**config.mk**
```make
export PLATFORM = asap7
export DESIGN_NAME = alu_sequencer
export DESIGN_NICKNAME = d
export VERILOG_FILES = /design/src/rtl/alu_sequencer.sv
export SDC_FILE = /design/constraint.sdc
export NUM_CORES = 1
export LEC_CHECK = 0
export CORE_MARGIN = 2
export CORE_UTILIZATION = 34
export CORNER = TC
export CTS_BUF_LIST = BUFx4_ASAP7_75t_R
export DETAILED_ROUTE_END_ITERATION = 6
export DONT_BUFFER_PORTS = 1
export GPL_TIMING_DRIVEN = 0
export PLACE_DENSITY = 0.59
export SETUP_SLACK_MARGIN = 15.0
export SLEW_MARGIN = 40
export SYNTH_ARGS = -nofsm -noshare
export SYNTH_HDL_FRONTEND = slang
export SYNTH_SLANG_ARGS = --single-unit
```
**constraint.sdc**
```tcl
# times in ps, capacitances in fF
create_clock -name clk -period 690 [get_ports clk]
set_input_delay 103.5 -clock clk [delete_from_list [all_inputs] [get_ports clk]]
set_output_delay 103.5 -clock clk [all_outputs]
set_load 0.5 [all_outputs]
```
**src/rtl/alu_sequencer.sv**
```systemverilog
// Command-level sequencer for the 8-bit accumulator ALU: accepts one command per handshake
// and drives the ALU strobes over one or more cycles, ending with a done (and optional err) pulse.
//
//   state  | meaning
//   IDLE   | ready for a command
//   LOAD   | tmp register written with the operand (binary ops only)
//   EXEC   | ALU op strobed, exactly one cycle
//   WRITE  | single acc/flags/save/restore strobe
//   SETTLE | wait SETTLE_CYCLES after EXEC
//   DONE   | one-cycle done (err for rejected commands)
module alu_sequencer #(
  parameter int SETTLE_CYCLES = 1
) (
  input  logic       clk,
  input  logic       rst,
  input  logic       req_valid,
  output logic       req_ready,
  input  logic [2:0] req_cmd,
  input  logic [4:0] req_opcode,
  input  logic [7:0] req_operand,
  output logic       done,
  output logic       err,
  output logic [4:0] alu_opcode,
  output logic [7:0] alu_data,
  output logic       alu_ctrl_sig,
  output logic       alu_tmp_we,
  output logic       alu_acc_we,
  output logic       alu_flags_we,
  output logic       alu_act_store,
  output logic       alu_act_restore
);

  localparam int CW = (SETTLE_CYCLES > 0) ? $clog2(SETTLE_CYCLES + 1) : 1;
  localparam logic [CW-1:0] SETTLE_LAST = (SETTLE_CYCLES > 0) ? CW'(SETTLE_CYCLES - 1) : '0;

  localparam logic [2:0] CMD_OP_BIN   = 3'd0;
  localparam logic [2:0] CMD_OP_UN    = 3'd1;
  localparam logic [2:0] CMD_LD_ACC   = 3'd2;
  localparam logic [2:0] CMD_LD_FLAGS = 3'd3;
  localparam logic [2:0] CMD_SAVE     = 3'd4;
  localparam logic [2:0] CMD_RESTORE  = 3'd5;

  localparam logic [4:0] OPC_BIN_MAX = 5'h07;
  localparam logic [4:0] OPC_UN_MIN  = 5'h08;
  localparam logic [4:0] OPC_UN_MAX  = 5'h11;
  localparam logic [4:0] OPC_DAA     = 5'h0C;

  typedef enum logic [2:0] {
    IDLE   = 3'd0,
    LOAD   = 3'd1,
    EXEC   = 3'd2,
    WRITE  = 3'd3,
    SETTLE = 3'd4,
    DONE   = 3'd5
  } state_t;

  state_t        state, state_nxt;
  logic [CW-1:0] cnt, cnt_nxt;
  logic          cmd_legal;
  logic          accept;
  logic          done_nxt, err_nxt;
  logic          ctrl_nxt, tmp_nxt, acc_nxt, flags_nxt, store_nxt, restore_nxt;

  assign req_ready = (state == IDLE) & ~rst;
  assign accept    = req_valid & req_ready;

  always_comb begin
    cmd_legal = 1'b0;
    case (req_cmd)
      CMD_OP_BIN:   cmd_legal = (req_opcode <= OPC_BIN_MAX);
      CMD_OP_UN:    cmd_legal = (req_opcode >= OPC_UN_MIN) && (req_opcode <= OPC_UN_MAX) &&
                                (req_opcode != OPC_DAA);
      CMD_LD_ACC,
      CMD_LD_FLAGS,
      CMD_SAVE,
      CMD_RESTORE:  cmd_legal = 1'b1;
      default:      cmd_legal = 1'b0;
    endcase
  end

  // Strobes are computed for the coming cycle and registered, so each one is a clean flop output.
  always_comb begin
    state_nxt   = state;
    cnt_nxt     = cnt;
    done_nxt    = 1'b0;
    err_nxt     = 1'b0;
    ctrl_nxt    = 1'b0;
    tmp_nxt     = 1'b0;
    acc_nxt     = 1'b0;
    flags_nxt   = 1'b0;
    store_nxt   = 1'b0;
    restore_nxt = 1'b0;
    case (state)
      IDLE: begin
        if (accept) begin
          if (!cmd_legal) begin
            state_nxt = DONE;
            done_nxt  = 1'b1;
            err_nxt   = 1'b1;
          end else begin
            case (req_cmd)
              CMD_OP_BIN:   begin state_nxt = LOAD;  tmp_nxt     = 1'b1; end
              CMD_OP_UN:    begin state_nxt = EXEC;  ctrl_nxt    = 1'b1; end
              CMD_LD_ACC:   begin state_nxt = WRITE; acc_nxt     = 1'b1; end
              CMD_LD_FLAGS: begin state_nxt = WRITE; flags_nxt   = 1'b1; end
              CMD_SAVE:     begin state_nxt = WRITE; store_nxt   = 1'b1; end
              CMD_RESTORE:  begin state_nxt = WRITE; restore_nxt = 1'b1; end
              default: begin
                state_nxt = DONE;
                done_nxt  = 1'b1;
                err_nxt   = 1'b1;
              end
            endcase
          end
        end
      end
      LOAD: begin
        state_nxt = EXEC;
        ctrl_nxt  = 1'b1;
      end
      EXEC: begin
        if (SETTLE_CYCLES == 0) begin
          state_nxt = DONE;
          done_nxt  = 1'b1;
        end else begin
          state_nxt = SETTLE;
          cnt_nxt   = SETTLE_LAST;
        end
      end
      SETTLE: begin
        if (cnt == '0) begin
          state_nxt = DONE;
          done_nxt  = 1'b1;
        end else begin
          cnt_nxt = cnt - 1'b1;
        end
      end
      WRITE: begin
        state_nxt = DONE;
        done_nxt  = 1'b1;
      end
      DONE:    state_nxt = IDLE;
      default: state_nxt = IDLE;
    endcase
  end

  always_ff @(posedge clk or posedge rst) begin
    if (rst) begin
      state <= IDLE;
      cnt   <= '0;
    end else begin
      state <= state_nxt;
      cnt   <= cnt_nxt;
    end
  end

  always_ff @(posedge clk or posedge rst) begin
    if (rst) begin
      done            <= 1'b0;
      err             <= 1'b0;
      alu_ctrl_sig    <= 1'b0;
      alu_tmp_we      <= 1'b0;
      alu_acc_we      <= 1'b0;
      alu_flags_we    <= 1'b0;
      alu_act_store   <= 1'b0;
      alu_act_restore <= 1'b0;
    end else begin
      done            <= done_nxt;
      err             <= err_nxt;
      alu_ctrl_sig    <= ctrl_nxt;
      alu_tmp_we      <= tmp_nxt;
      alu_acc_we      <= acc_nxt;
      alu_flags_we    <= flags_nxt;
      alu_act_store   <= store_nxt;
      alu_act_restore <= restore_nxt;
    end
  end

  // Opcode and data are captured only at accept and held for the whole transaction.
  always_ff @(posedge clk or posedge rst) begin
    if (rst) begin
      alu_opcode <= '0;
      alu_data   <= '0;
    end else if (accept) begin
      alu_opcode <= req_opcode;
      alu_data   <= req_operand;
    end
  end

endmodule

```
==> summary.txt, run 1 <==
Largest net degree at the start of global routing: 26
FF+latch count, synth: 24
Core ar.: 46.7 um2
Max Fclk: 3.13 GHz
Worst-path clk slew: 26 ps
Largest register FFs: 8
Tcrit/Tclk final: 46.3%
CTS tree: done
Fin Setup TNS: 0 ps
Area Growth Syn to Fin: 17.0%
Post-route ant nets: 0
Clock latency on the worst-skew pair: 53 ps
Endpoints failing setup: 0
Worst Hold Launch: req_cmd[0]
Wl on M2: 115 um
Least-Margin Pin Slew: 107 ps
Tmin final: 320 ps
Final nets: 162
Crit Path Class: in2out
Initial DRC Count: 18
Largest family of logic cells by synthesized area: simple AND/OR/NAND/NOR gates
M4 Routed Length: 46 um
M3 WL: 133 um
Sequential area share after synthesis: 54.8%
RePlAce Congestion: 0.534
Static Leakage: 0.0120 uW
Top Metal Used: M5
Die width: 11.0 um
WP data required: 587 ps
Largest cells by area after synthesis: DFFASRHQNx1, OA21x2, INVx1
Crit end category: output port
H-tree levels: 1
Critical Path Start Type: primary input
DR WL/cell: 1.75 um
Max Slew Vio Count: 0
# port buffers: 0
Global-route wire length before repair: 519 um
Via count: 1,014
Area leader, netlist: DFFASRHQNx1
Row Count: 25
Post-synthesis compound-gate area fraction: 14.1%
Vias/cell: 5.28
GRT Residual Overflow: 0
Core Util, Final: 41.6%
Clock sink count: 24
Setup Skew: 2.37 ps
# diodes: 0
Post-CTS setup buffer count: 0
Arr. time, crit path: 216 ps
Total Wirelength: 336 um
Clk root buf: BUFx4
RSZ-0062 raised after global routing: no
Share of cells above drive strength 1: 30.3%
Post-CTS Resized: 0
Ys Warns: 1
Chip height: 11.0 um
Pwr dens: 7350 nW/um2
Biggest register: alu_data
Synthesized area: 16.6 um2
Synthesized area per cell: 0.144 um2
DRC viols: 0
Crit Path Max Fanout: 25
Top Ports: 41
Maximum VDD drop: 0.00133 V
Adder-cell area share of the yosys netlist: 0%
Gr usage total: 3.34%
Crit. Startpoint: rst
Die area: 121 um2
Hold Crit Class: in2reg
Post-Syn Instances: 115
Post-DP HPWL: 267 um
Clock buffer depth: 2
Max-cap violations: 0
Final Hold Viols: 0
Regs by FF count: alu_data: 8 flops, alu_opcode: 5 flops, state: 3 flops
Hold buffer count at cts: 0
Outcome: finished clean
Initial Utilization: 35.6%
Post-synth cell types: 25
Xor/xnor share of the synthesized area: 0.967%
Reg2Reg Launch Point: state[2]
Clock buffer count from CTS: 3
1st-pass router iterations: 2
# fillers: 251
Synth top area share: 54.8%
Simple-gate share of the synthesized area: 19.0%
Slew Limit Headroom: 66.7%
Vias in the first global route: 1,011
[per-layer routing]
metal / vias to the layer above / GRT usage (%)
M1: 386 / -
M2: 536 / 6.17
M3: 70 / 5.64
M4: 22 / 2.46
M5: 0 / 2.43
M6: 0 / 0
M7: - / 0
[path summary, 6_finish.rpt]
| path | endpoint | slack (ps) | cells after the start |
|---|---|---|---|
| hold reg to reg | state[1] | 65 | 1 |
| setup / recovery | req_ready | 370 | 3 |
| hold / removal | alu_flags_we | 45 | 1 |
| min in group asynchronous | alu_data[0] | 49 | 1 |
| max in group asynchronous | alu_acc_we | 614 | 1 |
| setup reg to reg | alu_acc_we | 429 | 6 |
[through the flow]
step	worst slack [ps]	std cells	total power (uW)	hold WS (ps)	instance area [um2]
CTS	368	192	145	44.5	19.4
floorplan	376	138	117	64.5	17.6
detailed placement	351	188	124	68.5	19.1
finish	370	192	143	44.6	19.4
global route	361	192	149	42.9	19.4
global placement	355	188	123	67.0	19.1
[layout by cell type, fill, tap and decap left out]
master	n
INVx1	27
DFFASRHQNx1	24
TIEHIx1	24
OA21x2	15
OR2x2	13
NAND2x1	6
INVx2	4
AND4x1	3
OR4x1	3
BUFx4	3
BUFx6f	2
BUFx2	2
OR3x1	2
AO21x1	2
AND2x4	1
NAND2x2	1
OAI21x1	1
AO221x1	1
OAI22x1	1
XNOR2x2	1
AOI21x1	1
OR5x1	1
AND4x2	1
AND3x1	1
NOR2x1	1
AO32x1	1
[power breakdown]
part / internal (uW) / leakage, uW / switching (uW) / total [uW]
clock network: 8.32 / 0.000409 / 12.6 / 20.9
registers: 59.7 / 0.00410 / 6.96 / 66.7
logic: 28.6 / 0.00748 / 26.5 / 55.1
[logic make-up after synthesis]
group,Yosys count
xor gates and xnor gates,1
other,1
AOI/OAI and AO/OA,22
buffers and inverters,34
and+or+nand+nor,33
DFF,24
[worst max-delay path, cell delays in order]
cell    delay (ps)
INVx2           43
AND4x1          44
BUFx6f          21
[layout make-up]
class / count / area [um2] / area share [%]
Tie cell: 24 / 1.05 / 5.41
Tap cell: 50 / 1.46 / 7.51
Clock buffer: 3 / 0.306 / 1.58
Buffer: 4 / 0.437 / 2.25
Inverter: 30 / 1.36 / 6.98
Clock inverter: 1 / 0.0583 / 0.300
Multi-Input combinational cell: 56 / 5.66 / 29.1
Sequential cell: 24 / 9.10 / 46.8
[Yosys cell counts (all sizes together)]
cell type  number
AND2            1
TIEHI           1
AO21            2
XNOR2           1
AO221           1
INV            30
NOR2            1
NAND2           7
OAI22           1
OR3             2
AND4            4
OA21           15
OR4             3
OR5             1
OAI21           1
AOI21           1
OR2            13
DFFASRHQN      24
AND3            1
BUF             4
AO32            1
No activity file was read; power rests on OpenSTA's default activity.
==> run 2, diff against run 1 <==
Settings changed: PLACE_DENSITY 0.59 to 0.61.
Clock period 690 ps to 290 ps, I/O delays scaled along.
==> run 2 against run 1 <==
Net effect:
- sequential cell count stayed put
- core utilization is 0.94 points higher
- routed wire length is 2.7% higher
- sequential power is 140% higher
- total power is 140% higher
- combinational power is 140% higher
- largest cell class unchanged
- highest routed layer unchanged
==> summary.txt, run 2 (synthesized netlist as in run 1, its figures left out) <==
1st-pass router iterations: 2
Clock buffer depth: 2
Worst hold path endpoint: alu_acc_we
Critical Path Start Type: flip-flop
Pwr dens: 17,200 nW/um2
Initial DRC Count: 17
Hold path cells: 3
Global-route wire length before repair: 544 um
Slew Limit Headroom: 66.5%
Biggest register: alu_data
RePlAce Congestion: 0.525
Final Hold Viols: 0
Hold Crit Class: in2reg
Crit. Startpoint: state[2]
Commonest non-fill, non-tap cell in the layout: INVx1
Least-Margin Pin Slew: 107 ps
Regs by FF count: alu_data: 8 flops, alu_opcode: 5 flops, state: 3 flops
Share of cells above drive strength 1: 33.1%
Post-DP HPWL: 274 um
Clock buffer count from CTS: 3
DRC viols: 0
Gr usage total: 3.51%
Area Growth Syn to Fin: 19.7%
Final nets: 168
Final setup margin: 26.8 ps
Via count: 1,073
Max Fclk: 3.80 GHz
Vias/cell: 5.42
WP data required: 329 ps
Clock latency on the worst-skew pair: 53 ps
Vias in the first global route: 1,031
Internal reg-to-reg setup slack: 27 ps
Place WS: 13.1 ps
Post-route ant nets: 0
Chip height: 11.0 um
Max Slew Vio Count: 0
Max-cap violations: 0
Crit Path Max Fanout: 10
Reg2Reg Launch Point: state[2]
# diodes: 0
Crit end category: flip-flop
Largest register FFs: 8
Clock sink count: 24
RSZ-0062 raised after global routing: no
Clk root buf: BUFx4
CTS tree: done
Die width: 11.0 um
Initial Utilization: 35.6%
Largest net degree at the start of global routing: 26
DR WL/cell: 1.74 um
Static Leakage: 0.0125 uW
GRT Residual Overflow: 0
Worst Hold Launch: req_cmd[1]
Maximum VDD drop: 0.00283 V
Core ar.: 46.7 um2
H-tree levels: 1
Row Count: 25
Endpoints failing setup: 0
Crit Path Class: reg2reg
Outcome: finished clean
# fillers: 259
Total Wirelength: 345 um
Register Area: 9.10 um2
Tmin final: 263 ps
Tcrit/Tclk final: 90.8%
Top Ports: 41
RR Endpoint: alu_act_store
Most frequent cells in the layout: INVx1, DFFASRHQNx1, TIEHIx1
Footprint of the multi-input gates: 5.66 um2
Post-CTS Resized: 0
Arr. time, crit path: 302 ps
Die area: 121 um2
Worst R2R Path Depth: 6
# port buffers: 0
Setup Skew: 2.38 ps
Fin Setup TNS: 0 ps
Worst-path clk slew: 26 ps
[run 2: worst max path at each step]
stage                    end
3_5_place_dp   alu_act_store
4_1_cts        alu_act_store
6_report       alu_act_store
3_3_place_gp      alu_acc_we
2_1_floorplan     alu_acc_we
5_1_grt        alu_act_store
[run 2: area by class of cell]
cell class	count	area share (%)
buffer	4	2.20
clock buffer	3	1.54
clock inverter	1	0.294
inverter	30	6.83
multi-input combinational	56	28.5
sequential	24	45.8
tap	50	7.34
tie	24	5.29
timing repair buffer	6	2.20
[run 2: per-layer routing]
metal	up-vias	routed length, um	GRT usage, %
M7	-	0	0
M5	0	37	2.26
M6	0	0	0
M4	27	43	2.23
M2	564	117	6.55
M3	84	146	6.34
M1	398	-	-
[run 2: through the flow]
step	power (uW)	utilization (%)	instance area, um2	hold slack, ps	cells
floorplan	278	-	17.6	45.3	138
global placement	293	40.8	19.1	46.6	188
detailed placement	296	40.8	19.1	46.5	188
CTS	346	42.6	19.9	0.829	198
global route	356	42.6	19.9	2.09	198
finish	342	42.6	19.9	0.777	198
[run 2: where the power goes]
part           switching [uW]  total [uW]  leakage (uW)  internal, uW
combinational            64.8         134       0.00801          69.0
sequential               16.6         159       0.00410           142
clock                    30.0        49.8      0.000409          19.8
total                     111         342        0.0125           231
[run 2: worst max-delay path, cell delays in order, from the launching register on]
cell and delay (ps):
DFFASRHQNx1 84, AND4x1 41, BUFx6f 21, NAND2x2 13, BUFx2 33, OR4x1 44, INVx2 9
[run 2: timing repair]
action	in CTS	in global routing
setup buffers	0	0
hold buffers	6	0
endpoints found under the hold margin	29	0
